Note: the PDK is modified. The flow below ran on IHP SG13G2 with a modified .lib file, in which the cells' delays, pin capacitances and power were randomly rescaled. The results are therefore not those of the original IHP SG13G2. The other PDK files (.lef, .gds, wire RC) are unchanged.

--- config.mk ---
export PLATFORM = ihp-sg13g2
export DESIGN_NAME = span_scheduler
export DESIGN_NICKNAME = d
export VERILOG_FILES = /design/src/rtl/span_scheduler.sv
export SDC_FILE = /design/constraint.sdc
export NUM_CORES = 2
export LEC_CHECK = 0
export BUFFER_PORTS_ARGS = -buffer_cell sg13g2_buf_4
export CORE_UTILIZATION = 55
export CTS_CLUSTER_SIZE = 5
export DETAILED_ROUTE_END_ITERATION = 8
export HOLD_SLACK_MARGIN = 0.06
export LIB_FILES = /design/modified/sg13g2_stdcell_typ_1p20V_25C.lib
export PLACE_DENSITY = 0.78
export SETUP_SLACK_MARGIN = 0.3
export SYNTH_ARGS = -nofsm -noshare
export SYNTH_HDL_FRONTEND = slang
export SYNTH_SLANG_ARGS = --single-unit
--- constraint.sdc ---
create_clock -name clk -period 8.15 [get_ports clk]
set_clock_uncertainty 0.05 [all_clocks]
set_input_delay 0.815 -clock clk [delete_from_list [all_inputs] [get_ports clk]]
set_output_delay 0.815 -clock clk [all_outputs]
set_load 0.05 [all_outputs]
--- src/rtl/span_scheduler.sv ---
// span_scheduler
// Merges span records from two CalcLine producers (A, B) into a small
// circular FIFO using round-robin arbitration. Spans are handed to drawline
// one at a time over the span_start/span_done handshake. A frame flush
// stops intake, lets every queued span issue, waits out drawline's write
// pipeline and then raises flush_ack so the frame buffer can be swapped.
//
// Ports
//   clk, rst              clock, asynchronous active-high reset
//   a_data/a_valid/a_ready  producer A intake (transfer on valid && ready)
//   b_data/b_valid/b_ready  producer B intake
//   span_data, span_start   registered span record and one-cycle issue pulse
//   span_done               drawline idle/ready
//   flush_req, flush_ack    end-of-frame drain handshake (level based)
//   fifo_count              current FIFO occupancy
//   busy                    FIFO non-empty or FSM not idle
//
// state   | meaning
// IDLE    | nothing in flight; issue as soon as a span is queued
// START   | span_start pulse is out; drawline samples it on this edge
// BUSY    | drawline working; wait for span_done
// DRAIN   | FIFO empty, drawline idle; counting out its write pipeline
// FLUSHED | frame drained, flush_ack high until flush_req drops
module span_scheduler #(
    parameter int DEPTH        = 4,
    parameter int DRAIN_CYCLES = 4,
    parameter int W            = 249
) (
    input  logic                     clk,
    input  logic                     rst,
    input  logic [W-1:0]             a_data,
    input  logic                     a_valid,
    output logic                     a_ready,
    input  logic [W-1:0]             b_data,
    input  logic                     b_valid,
    output logic                     b_ready,
    output logic [W-1:0]             span_data,
    output logic                     span_start,
    input  logic                     span_done,
    input  logic                     flush_req,
    output logic                     flush_ack,
    output logic [$clog2(DEPTH):0]   fifo_count,
    output logic                     busy
);

    localparam int AW = $clog2(DEPTH);
    localparam int CW = AW + 1;
    localparam logic [CW-1:0] DEPTH_C    = CW'(DEPTH);
    localparam logic [15:0]   DRAIN_LOAD = 16'(DRAIN_CYCLES);

    typedef enum logic [2:0] {IDLE, START, BUSY, DRAIN, FLUSHED} state_t;

    state_t         state;
    logic [W-1:0]   mem [DEPTH];
    logic [AW-1:0]  wr_ptr;
    logic [AW-1:0]  rd_ptr;
    logic           rr_last_b;   // 1: B won the last transfer, so A is favoured
    logic [15:0]    drain_cnt;

    logic           fifo_empty;
    logic           fifo_full;
    logic           accept_ok;
    logic           grant_a;
    logic           grant_b;
    logic           push;
    logic           pop;
    logic [W-1:0]   push_data;

    assign fifo_empty = (fifo_count == '0);
    // Readies look only at the current count, so a full FIFO refuses intake
    // even when a pop happens on the same edge.
    assign fifo_full  = (fifo_count == DEPTH_C);
    assign accept_ok  = !fifo_full && !flush_req && (state != DRAIN) && (state != FLUSHED);

    assign grant_a = a_valid && (!b_valid || rr_last_b);
    assign grant_b = b_valid && (!a_valid || !rr_last_b);
    assign a_ready = accept_ok && grant_a;
    assign b_ready = accept_ok && grant_b;

    assign push      = a_ready || b_ready;
    assign push_data = a_ready ? a_data : b_data;

    // Issue happens from IDLE or at the end of BUSY, identically in both.
    assign pop = !fifo_empty && span_done && ((state == IDLE) || (state == BUSY));

    assign busy = !fifo_empty || (state != IDLE);

    always_ff @(posedge clk) begin
        if (push) begin
            mem[wr_ptr] <= push_data;
        end
    end

    always_ff @(posedge clk or posedge rst) begin
        if (rst) begin
            state      <= IDLE;
            span_start <= 1'b0;
            flush_ack  <= 1'b0;
            span_data  <= '0;
            fifo_count <= '0;
            wr_ptr     <= '0;
            rd_ptr     <= '0;
            rr_last_b  <= 1'b1;
            drain_cnt  <= '0;
        end else begin
            span_start <= 1'b0;

            if (push) begin
                wr_ptr    <= wr_ptr + AW'(1);
                rr_last_b <= b_ready;
            end
            if (pop) begin
                rd_ptr <= rd_ptr + AW'(1);
            end
            case ({push, pop})
                2'b10:   fifo_count <= fifo_count + CW'(1);
                2'b01:   fifo_count <= fifo_count - CW'(1);
                default: fifo_count <= fifo_count;
            endcase

            case (state)
                IDLE: begin
                    if (pop) begin
                        span_data  <= mem[rd_ptr];
                        span_start <= 1'b1;
                        state      <= START;
                    end else if (flush_req && fifo_empty && span_done) begin
                        drain_cnt <= DRAIN_LOAD;
                        state     <= DRAIN;
                    end
                end
                // span_done is ignored here: drawline drops it on this edge.
                START: state <= BUSY;
                BUSY: begin
                    if (span_done) begin
                        if (pop) begin
                            span_data  <= mem[rd_ptr];
                            span_start <= 1'b1;
                            state      <= START;
                        end else if (flush_req) begin
                            drain_cnt <= DRAIN_LOAD;
                            state     <= DRAIN;
                        end else begin
                            state <= IDLE;
                        end
                    end
                end
                // The cycle in which span_done is seen counts as the first
                // drain cycle, so the ack lands on the edge where the counter
                // reaches 1.
                DRAIN: begin
                    if (!flush_req) begin
                        state <= IDLE;
                    end else if (drain_cnt <= 16'd2) begin
                        drain_cnt <= 16'd1;
                        flush_ack <= 1'b1;
                        state     <= FLUSHED;
                    end else begin
                        drain_cnt <= drain_cnt - 16'd1;
                    end
                end
                FLUSHED: begin
                    if (!flush_req) begin
                        flush_ack <= 1'b0;
                        state     <= IDLE;
                    end
                end
                default: state <= IDLE;
            endcase
        end
    end

endmodule

--- ihp-sg13g2_excerpts/config.mk ---
# Some lines of ihp-sg13g2/config.mk
# The design's config.mk overrides what is set with ?=.
export DONT_USE_CELLS += \
sg13g2_lgcp_1 \
sg13g2_sighold \
sg13g2_slgcp_1 \
sg13g2_dfrbp_2
export MIN_ROUTING_LAYER    ?= Metal2
export MAX_ROUTING_LAYER    ?= Metal5
--- ihp-sg13g2_excerpts/tech.lef ---
# Some lines of ihp-sg13g2/lef/sg13g2_tech.lef
LAYER Metal1
  TYPE ROUTING ;
  DIRECTION HORIZONTAL ;
  PITCH 0.42 ;
  WIDTH 0.16 ;
END Metal1
LAYER Metal2
  TYPE ROUTING ;
  DIRECTION VERTICAL ;
  PITCH 0.48 ;
  WIDTH 0.20 ;
END Metal2
LAYER Metal3
  TYPE ROUTING ;
  DIRECTION HORIZONTAL ;
  PITCH 0.42 ;
  WIDTH 0.20 ;
END Metal3
LAYER Metal4
  TYPE ROUTING ;
  DIRECTION VERTICAL ;
  PITCH 0.48 ;
  WIDTH 0.20 ;
END Metal4
LAYER Metal5
  TYPE ROUTING ;
  DIRECTION HORIZONTAL ;
  PITCH 0.42 ;
  WIDTH 0.20 ;
END Metal5
# Some lines of ihp-sg13g2/lef/sg13g2_stdcell.lef
SITE CoreSite
  CLASS CORE ;
  SIZE 0.48 BY 3.78 ;
END CoreSite
--- ihp-sg13g2_excerpts/setRC.tcl ---
# Some lines of ihp-sg13g2/setRC.tcl
# Resistance in kohm and capacitance in pF, per um of wire. Final timing uses extracted values instead.
set_layer_rc -layer Metal2 -resistance 2.53519E-03 -capacitance 1.69121E-04
set_layer_rc -layer Metal3 -resistance 1.54329E-03 -capacitance 1.82832E-04
set_layer_rc -layer Metal4 -resistance 6.31424E-04 -capacitance 1.66454E-04
set_layer_rc -layer Metal5 -resistance 6.84051E-04 -capacitance 8.57431E-05
set_wire_rc -signal -resistance 2.07259E-03 -capacitance 1.73072E-04
set_wire_rc -clock -resistance 2.48603E-03 -capacitance 1.44812E-04
--- ihp-sg13g2_excerpts/modified/cells.lib ---
/* modified .lib: these are not the original PDK's values */
/* Excerpt of the modified library that the flow read. It holds, for a selection of cell families,
   the type with the most total area after synthesis. It also covers part of the worst setup path
   after synthesis. Some of that path's arcs have their delay table, with only the index points near
   the path's slews and loads. Of an arc's conditions, only those that set its delay on the path are
   kept. Further tables are examples, with their first few index points only. Other cells,
   attributes and tables are omitted. */
/* /design/modified/sg13g2_stdcell_typ_1p20V_25C.lib (modified) */
library (sg13g2_stdcell_typ_1p20V_25C) {
  delay_model : table_lookup;
  capacitive_load_unit (1,pf);
  leakage_power_unit : "1pW";
  time_unit : "1ns";
  voltage_unit : "1V";
  nom_voltage : 1.2;
  power_lut_template (POWER_7x7ds1) {
    variable_1 : input_transition_time;
    variable_2 : total_output_net_capacitance;
  }
  lu_table_template (TIMING_DELAY_7x7ds1) {
    variable_1 : input_net_transition;
    variable_2 : total_output_net_capacitance;
  }
  power_lut_template (passive_POWER_7x1ds1) {
    variable_1 : input_transition_time;
  }
  cell (sg13g2_a21oi_1) {
    area : 9.072;
    cell_leakage_power : 168.281;
    pin (Y) {
      direction : "output";
      function : "!((A1*A2)+B1)";
      timing () {
        related_pin : "B1";
        timing_sense : negative_unate;
        timing_type : combinational;
        when : "(A1 * !A2)";
        cell_rise (TIMING_DELAY_7x7ds1) {
          index_1 ("0.0186, 0.0966");
          index_2 ("0.001, 0.0234");
          values ( \
            "0.036729, 0.147642", \
            "0.0593236, 0.176889" \
          );
        }
      }
    }
    pin (A1) {
      direction : "input";
      capacitance : 0.0037674;
    }
    pin (A2) {
      direction : "input";
      capacitance : 0.00381186;
    }
    pin (B1) {
      direction : "input";
      capacitance : 0.00359786;
    }
  }
  cell (sg13g2_and2_1) {
    area : 9.072;
    cell_leakage_power : 255.955;
    pin (X) {
      direction : "output";
      function : "(A*B)";
      timing () {
        related_pin : "A";
        timing_sense : positive_unate;
        timing_type : combinational;
        cell_rise (TIMING_DELAY_7x7ds1) {
          index_1 ("0.0186, 0.0966");
          index_2 ("0.001, 0.0234, 0.039");
          values ( \
            "0.0424304, 0.0864525, 0.114422", \
            "0.0630318, 0.107677, 0.135598" \
          );
        }
      }
    }
    pin (A) {
      direction : "input";
      capacitance : 0.00284767;
    }
    pin (B) {
      direction : "input";
      capacitance : 0.00284045;
    }
  }
  cell (sg13g2_buf_4) {
    area : 14.5152;
    cell_leakage_power : 630.852;
    pin (X) {
      direction : "output";
      function : "A";
    }
    pin (A) {
      direction : "input";
      capacitance : 0.00351704;
    }
  }
  cell (sg13g2_buf_8) {
    area : 23.5872;
    pin (X) {
      direction : "output";
      function : "A";
      timing () {
        related_pin : "A";
        timing_sense : positive_unate;
        timing_type : combinational;
        cell_fall (TIMING_DELAY_7x7ds1) {
          index_1 ("0.0966, 0.174");
          index_2 ("0.001, 0.1872");
          values ( \
            "0.0831643, 0.138569", \
            "0.103698, 0.160899" \
          );
        }
      }
    }
    pin (A) {
      direction : "input";
      capacitance : 0.00813749;
    }
  }
  cell (sg13g2_dfrbpq_1) {
    area : 48.9888;
    cell_leakage_power : 653.46;
    pin (Q) {
      direction : "output";
      function : "IQ";
      timing () {
        related_pin : "CLK";
        timing_sense : non_unate;
        timing_type : rising_edge;
        cell_rise (TIMING_DELAY_7x7ds1) {
          index_1 ("0.0186, 0.0966, 0.174");
          index_2 ("0.001, 0.0234");
          values ( \
            "0.184448, 0.261436", \
            "0.228782, 0.306448", \
            "0.259071, 0.336595" \
          );
        }
      }
    }
    pin (CLK) {
      direction : "input";
      capacitance : 0.00307434;
      internal_power () {
        rise_power (passive_POWER_7x1ds1) {
          index_1 ("0.0186, 0.0966, 0.174");
          values ( \
            "0.012041, 0.0116199, 0.0116487" \
          );
        }
      }
    }
    pin (D) {
      direction : "input";
      capacitance : 0.00157578;
    }
    pin (RESET_B) {
      direction : "input";
      capacitance : 0.00564619;
    }
    ff (IQ,IQN) {
      clear : "RESET_B'";
      clocked_on : "CLK";
      next_state : "D";
    }
  }
  cell (sg13g2_inv_1) {
    area : 5.4432;
    cell_leakage_power : 80.0141;
    pin (Y) {
      direction : "output";
      function : "!(A)";
      timing () {
        related_pin : "A";
        timing_sense : negative_unate;
        timing_type : combinational;
        cell_rise (TIMING_DELAY_7x7ds1) {
          index_1 ("0.0186, 0.0966, 0.174");
          index_2 ("0.039, 0.0648");
          values ( \
            "0.128137, 0.199515", \
            "0.172342, 0.243951", \
            "0.211237, 0.285953" \
          );
        }
      }
    }
    pin (A) {
      direction : "input";
      capacitance : 0.00283878;
    }
  }
  cell (sg13g2_mux4_1) {
    area : 38.1024;
    cell_leakage_power : 562.62;
    pin (X) {
      direction : "output";
      function : "(A0*(!S0*!S1))+(A1*(S0*!S1))+(A2*(!S0*S1))+(A3*(S0*S1))";
      timing () {
        related_pin : "A0";
        timing_sense : positive_unate;
        timing_type : combinational;
        cell_rise (TIMING_DELAY_7x7ds1) {
          index_1 ("0.0186, 0.0966, 0.174");
          index_2 ("0.001, 0.0234");
          values ( \
            "0.101745, 0.16071", \
            "0.12613, 0.185195", \
            "0.146522, 0.206288" \
          );
        }
      }
      internal_power () {
        related_pin : "S1";
        rise_power (POWER_7x7ds1) {
          index_1 ("0.0186, 0.0966, 0.174");
          index_2 ("0.001, 0.0234");
          values ( \
            "0.00795702, 0.00827717", \
            "0.00827096, 0.00865873", \
            "0.00856195, 0.00885523" \
          );
        }
      }
    }
    pin (A0) {
      direction : "input";
      capacitance : 0.00322758;
    }
    pin (A1) {
      direction : "input";
      capacitance : 0.0032013;
    }
    pin (A2) {
      direction : "input";
      capacitance : 0.00322602;
    }
    pin (A3) {
      direction : "input";
      capacitance : 0.00329766;
    }
    pin (S0) {
      direction : "input";
      capacitance : 0.00956858;
    }
    pin (S1) {
      direction : "input";
      capacitance : 0.00582094;
    }
  }
  cell (sg13g2_nand2_1) {
    area : 7.2576;
    cell_leakage_power : 136.493;
    pin (Y) {
      direction : "output";
      function : "!(A*B)";
    }
    pin (A) {
      direction : "input";
      capacitance : 0.00239532;
    }
    pin (B) {
      direction : "input";
      capacitance : 0.00247184;
    }
  }
  cell (sg13g2_nand3_1) {
    area : 9.072;
    pin (Y) {
      direction : "output";
      function : "!(A*B*C)";
      timing () {
        related_pin : "B";
        timing_sense : negative_unate;
        timing_type : combinational;
        cell_fall (TIMING_DELAY_7x7ds1) {
          index_1 ("0.0186, 0.0966");
          index_2 ("0.001, 0.0234");
          values ( \
            "0.0650441, 0.230144", \
            "0.0967471, 0.272139" \
          );
        }
      }
    }
    pin (A) {
      direction : "input";
      capacitance : 0.00239021;
    }
    pin (B) {
      direction : "input";
      capacitance : 0.00249788;
    }
    pin (C) {
      direction : "input";
      capacitance : 0.00247271;
    }
  }
  cell (sg13g2_nor2_1) {
    area : 7.2576;
    cell_leakage_power : 131.019;
    pin (Y) {
      direction : "output";
      function : "!(A+B)";
      timing () {
        related_pin : "A";
        timing_sense : negative_unate;
        timing_type : combinational;
        cell_rise (TIMING_DELAY_7x7ds1) {
          index_1 ("0.0186, 0.0966");
          index_2 ("0.001, 0.0234, 0.039");
          values ( \
            "0.0268467, 0.110667, 0.168125", \
            "0.0419908, 0.130586, 0.188237" \
          );
        }
      }
    }
    pin (A) {
      direction : "input";
      capacitance : 0.00334475;
    }
    pin (B) {
      direction : "input";
      capacitance : 0.00321097;
    }
  }
  cell (sg13g2_o21ai_1) {
    area : 9.072;
    cell_leakage_power : 159.566;
    pin (Y) {
      direction : "output";
      function : "!((A1+A2)*B1)";
      timing () {
        related_pin : "A1";
        timing_sense : negative_unate;
        timing_type : combinational;
        cell_rise (TIMING_DELAY_7x7ds1) {
          index_1 ("0.0186, 0.0966");
          index_2 ("0.001, 0.0234");
          values ( \
            "0.0634994, 0.212446", \
            "0.0905809, 0.24323" \
          );
        }
      }
      internal_power () {
        related_pin : "B1";
        rise_power (POWER_7x7ds1) {
          index_1 ("0.0186, 0.0966");
          index_2 ("0.001, 0.0234, 0.039");
          values ( \
            "0.0012083, 0.00157471, 0.00156927", \
            "0.00109887, 0.00140631, 0.00143412" \
          );
        }
      }
    }
    pin (A1) {
      direction : "input";
      capacitance : 0.00407958;
    }
    pin (A2) {
      direction : "input";
      capacitance : 0.00404213;
    }
    pin (B1) {
      direction : "input";
      capacitance : 0.00388365;
    }
  }
  cell (sg13g2_or2_1) {
    area : 9.072;
    cell_leakage_power : 109.15;
    pin (X) {
      direction : "output";
      function : "(A+B)";
      timing () {
        related_pin : "A";
        timing_sense : positive_unate;
        timing_type : combinational;
        cell_rise (TIMING_DELAY_7x7ds1) {
          index_1 ("0.0186, 0.0966");
          index_2 ("0.001, 0.0234, 0.039");
          values ( \
            "0.0496027, 0.10766, 0.145881", \
            "0.0823068, 0.140825, 0.179092" \
          );
        }
      }
    }
    pin (A) {
      direction : "input";
      capacitance : 0.00234531;
    }
    pin (B) {
      direction : "input";
      capacitance : 0.00218226;
    }
  }
  cell (sg13g2_tiehi) {
    area : 7.2576;
    cell_leakage_power : 58.6468;
    pin (L_HI) {
      direction : "output";
      function : "1";
    }
  }
  cell (sg13g2_xnor2_1) {
    area : 14.5152;
    cell_leakage_power : 198.662;
    pin (Y) {
      direction : "output";
      function : "!(A^B)";
      timing () {
        related_pin : "A";
        timing_sense : non_unate;
        timing_type : combinational;
        cell_rise (TIMING_DELAY_7x7ds1) {
          index_1 ("0.0186, 0.0966, 0.174");
          index_2 ("0.001, 0.0234");
          values ( \
            "0.0620116, 0.212513", \
            "0.0934091, 0.249185", \
            "0.112914, 0.280858" \
          );
        }
      }
    }
    pin (A) {
      direction : "input";
      capacitance : 0.00652128;
    }
    pin (B) {
      direction : "input";
      capacitance : 0.00590244;
    }
  }
}
The following results are with the modified .lib, not the original.
======== The excerpt's cells in the synthesized netlist ========
instances and area
  cell              number  total area (um^2)
  dfrbpq_1          1274    62411.7
  mux4_1            249     9487.5
  o21ai_1           1016    9217.2
  nand2_1           1011    7337.4
  buf_4             300     4354.6
  inv_1             515     2803.2
  buf_8             24      566.1
  a21oi_1           26      235.9
  and2_1            16      145.2
  nor2_1            13      94.3
  nand3_1           9       81.6
  xnor2_1           4       58.1
  or2_1             2       18.1
  tiehi             1       7.3
  other types (25)  855     13177.8
  total             5315    109996.0

======== Worst setup path after synthesis, arc by arc ========
Ideal clock, no wire load.
start of the path
  path kind ............................... in2out
  arrival at the input port ............... 0.8150 ns
arc by arc
  cell     timing arc  edges         slew at the input (ns)  fanout  load capacitance (pF)  arc delay (ns)  output arrival (ns)
  buf_1    A to X      fall to fall  0.0000                  3       0.0104                 0.0562          0.8712
  a21oi_1  B1 to Y     fall to rise  0.0342                  2       0.0055                 0.0637          0.9350
  nand3_1  B to Y      rise to fall  0.0618                  1       0.0080                 0.1360          1.0709
  buf_8    A to X      fall to fall  0.1134                  7       0.0798                 0.1112          1.1822
  buf_16   A to X      fall to fall  0.0395                  7       0.1115                 0.0770          1.2592
  buf_16   A to X      fall to fall  0.0308                  10      0.0550                 0.0652          1.3244
  inv_1    A to Y      fall to rise  0.0221                  1       0.0500                 0.1605          1.4849
at the end point
  data arrival time ....................... 1.4849 ns
  data required time ...................... 7.2850 ns
  slack ................................... 5.8001 ns

The following results are with the modified .lib, not the original.
==> results.txt <==
- GRT Residual Overflow: 0
- Clock network latency to the later pin of the worst-skew pair: 340 ps
- Wire length of the first global-routing pass: 328000 µm
* Capture point of the worst reg-to-reg path: mem[3][149]$_DFFE_PP_
- In the final design database the tool counted 7814 nets.
- VDD sags by at most 12900 µV.
* Min-Delay Endpoint: drain_cnt[15]$_DFFE_PP0P_
- Vias in the first global route: 44325
* Fmax achieved: 312 MHz
* Initial antenna violation count: 0
- Crit path max fanout: 8
- Violations in the final reports: fanout limit
- The initial utilization of the core area, before any placement, comes to 55.7%.
- Leakage power: 6060 nW
- After detailed routing, the Metal3 layer carries 92500 µm of wire.
- Wires add up to 218000 µm.
- Warnings from Yosys: 1
- The worst setup path is launched from an input port.
- The worst register-to-register path has a setup slack of 5120 ps.
* Number of synthesized register bits: 1274
* Worst-case reg-to-reg path depth: 13
- Number of buffers and inverters on the critical path: 10
- The worst setup path is captured at a flip-flop.
- Dividing the detail-routed wire length by the instance count gives 29.8 µm.
- Maximum number of pins on one net before global-route repair: 17
- Max-slew headroom: 74.3%
- Overall track demand over capacity in global routing: 11.8%
- Fin crit period: 3200 ps
* Final cycle utilization of the critical path: 39.3%
* Length of the first detailed-routing pass in iterations: 6
- In this run the most critical hold path is launched from drain_cnt[15]$_DFFE_PP0P_.
* Library cells used by synthesis: 39
- Final count of hold timing violations: 0
- Tap insertion was completed with 0 tapcells.
- The final max-slew violation count came to 0.
- The library cells used most frequently in the layout, excluding fill and tap cells, are sg13g2_dfrbpq_1 (1274), sg13g2_o21ai_1 (1016), sg13g2_nand2_1 (1011).
- Ratio of cells with drive above 1 in the final layout: 15.2%
- The slowest stage of the critical path belongs to the cell sg13g2_nand4_1.
- Setup violations remaining at the end of the flow were counted as 0.
- Detail-routed via count per cell: 5.79
* Count of inserted antenna diode cells: 0
- In this run, CTS created clock tree buffers numbering 336.
* Final HPWL DP: 165000 µm
- Number of max-fanout violations in the final report: 1
- Layout Utilization: 70.3%
- Max-cap violations in this run came to 0.
- Post-CTS setup buffer count: 0
* Number of design-rule violations left by the first detailed-router iteration: 1990
- TritonCTS clock tree: built
* Number of nets still failing antenna checks after routing: 0
- For this run, design rule violations remaining after detail routing come to 0.
* WHS Path Cells: 1
- The die is 482 µm tall.
* Root buffer cell: sg13g2_buf_16
* Portion of the post-synthesis area used by sequential elements: 56.7%
- Once the clock tree was built, the resizer swapped 0 gates to a different size.
- Summing over every cut layer, the via total after detailed routing is 42344.
- At the pin with the least slew margin, the transition time is 645 ps.
- RSZ-0062 raised after global routing: false
* Clk buf depth: 4
* Ratio of total power to cell area: 228 nW/µm²
- The most numerous cell type found on the critical path is sg13g2_buf_1.
- 761 I/O pins were placed.
* Final cell count without fillers: 7310
- Data arrives at the worst endpoint at 3320 ps.
* Path class of the lowest-slack min-delay path: flip-flop to flip-flop
* Synthesized netlist cell count: 5315
- The die covers 233000 µm².
* RePlAce Congestion: 0.591
- Wire segments on Metal4 add up to 5020 µm in the final route.
* Prevailing post-synth register cell: sg13g2_dfrbpq_1
* CP peak stage delay: 560 ps
- Post-synthesis average cell area: 20.7 µm²
* Synthesized area: 110000 µm²
- Area Overhead vs Synth: 26.3%
- Input/output buffers: 760
* Worst Path Required: 8270 ps
- Commonest non-fill, non-tap cell in the layout: sg13g2_dfrbpq_1
- Metal2 layer wirelength in the final routing: 121000 µm
- Worst r2r src: state[2]$_DFFE_PP0P_
- After floorplanning, the core was sized to cover 198000 µm².
- Total number of H-tree levels: 6
- Worst Path Class, Setup: input port to flip-flop
* Family with the most delay on the worst path: buffers and inverters
- Total negative slack: 0 ps
- Number of buffers inserted for hold repair after clock tree synthesis: 0
- The signal on the critical path passes through buf_4 > inv_1 > a221oi_1 > nand4_1 > buf_1 > buf_1 > buf_1 > buf_1 > buf_1 > buf_1 > buf_1 > buf_1 > nand2_1 > o21ai_1.
- Once placement completed, the tool counted placed cells totaling 6972.
- Row generation in the floorplan step produced 117 rows.
* Result of the run: finished, violations left
* Number of clock sinks: 1274
- After clock tree synthesis, the clock-pin slew on the worst setup and hold paths is 20 ps.
- Width of the die: 482 µm
==> worst register-to-register path: cells and delay by family (launching register included) <==
family	cells	stage delay, ps
muxes	2	360
AOI/OAI and AO/OA	1	100
and+or+nand+nor	2	280
DFF	1	270
buffers and inverters	8	1780
==> kinds of logic (layout without fill, tap and decap cells) <==
kind of cell	count (synthesis)	count (layout)	synth area share (%)
buffers and inverters	1150	2150	10.3
AND/OR/NAND/NOR	1086	1086	7.35
multiplexers	749	749	16.9
XOR/XNOR	6	6	0.0792
flip-flops	1274	1274	56.7
AO/OA/AOI/OAI	1049	1049	8.67
other	1	996	0.00660
==> state kept, by name (all words and copies together) (netlist names) <==
| register | count |
|---|---|
| drain_cnt | 16 |
| fifo_count | 3 |
| flush_ack | 1 |
| mem | 996 |
| rd_ptr | 2 |
| rr_last_b | 1 |
| span_data | 249 |
| span_start | 1 |
| state | 3 |
| wr_ptr | 2 |
==> worst max-delay path by stage <==
stage | start | endpoint | slack (ps) | cells after the start
after global routing | a_valid | mem[0][182]$_DFFE_PP_ | 4850 | 14
after floorplan | rst | drain_cnt[0]$_DFFE_PP0P_ | 1680 | 1
after CTS | state[2]$_DFFE_PP0P_ | mem[3][110]$_DFFE_PP_ | 5070 | 13
after detailed placement | a_valid | mem[0][182]$_DFFE_PP_ | 4730 | 14
after global placement | a_valid | mem[0][184]$_DFFE_PP_ | 4770 | 14
final | a_valid | mem[0][182]$_DFFE_PP_ | 4950 | 14
==> through the flow <==
step | power [W] | cell area, µm² | hold slack, ps | setup WS [ps]
5_1_grt | 0.0327 | 139000 | 246 | 4850
3_3_place_gp | 0.0218 | 124000 | 232 | 4770
2_1_floorplan | 0.0201 | 117000 | 219 | 1680
4_1_cts | 0.0317 | 139000 | 238 | 5070
3_5_place_dp | 0.0221 | 124000 | 232 | 4730
6_report | 0.0317 | 139000 | 235 | 4950
==> cell usage after synthesis, types with 3 or more instances <==
cell / number / area (µm²)
sg13g2_dfrbpq_1: 1274 / 62400
sg13g2_o21ai_1: 1016 / 9220
sg13g2_nand2_1: 1011 / 7340
sg13g2_inv_1: 515 / 2800
sg13g2_mux2_1: 499 / 9050
sg13g2_buf_4: 300 / 4350
sg13g2_mux4_1: 249 / 9490
sg13g2_buf_2: 208 / 1890
sg13g2_buf_1: 77 / 559
sg13g2_a21oi_1: 26 / 236
sg13g2_buf_16: 25 / 1130
sg13g2_buf_8: 24 / 566
sg13g2_and2_1: 16 / 145
sg13g2_nor2_1: 13 / 94.3
sg13g2_nand2b_1: 10 / 90.7
sg13g2_nand3_1: 9 / 81.6
sg13g2_nand4_1: 5 / 54.4
sg13g2_a22oi_1: 4 / 43.4
sg13g2_and3_1: 4 / 50.8
sg13g2_xnor2_1: 4 / 58.1
sg13g2_nor4_1: 3 / 32.7
==> where the power goes <==
part           total [W]  internal, W  switching, W
Combinational    0.00772      0.00368       0.00404
Sequential        0.0144       0.0134      0.000990
Clock            0.00951      0.00715       0.00236
Total             0.0317       0.0243       0.00738
==> routing by layer <==
| metal | vias up | share of wire [%] | global-route usage (%) |
|---|---|---|---|
| Metal2 | 19711 | 55 | 29.6 |
| Metal5 | - | 0.0073 | 0 |
| Metal3 | 723 | 42 | 18.4 |
| Metal1 | 21908 | - | - |
| Metal4 | 2 | 2.3 | 0.169 |
==> cell type report <==
type / count / area (µm²)
clock buffers: 338 / 15300
tie cells: 996 / 7230
flip-flops and latches: 1274 / 62400
repair buffers: 1296 / 14900
fillers: 7897 / 58700
inverters: 516 / 2810
multi-input cells: 2890 / 36300
Power figures use the tool's default switching activity.
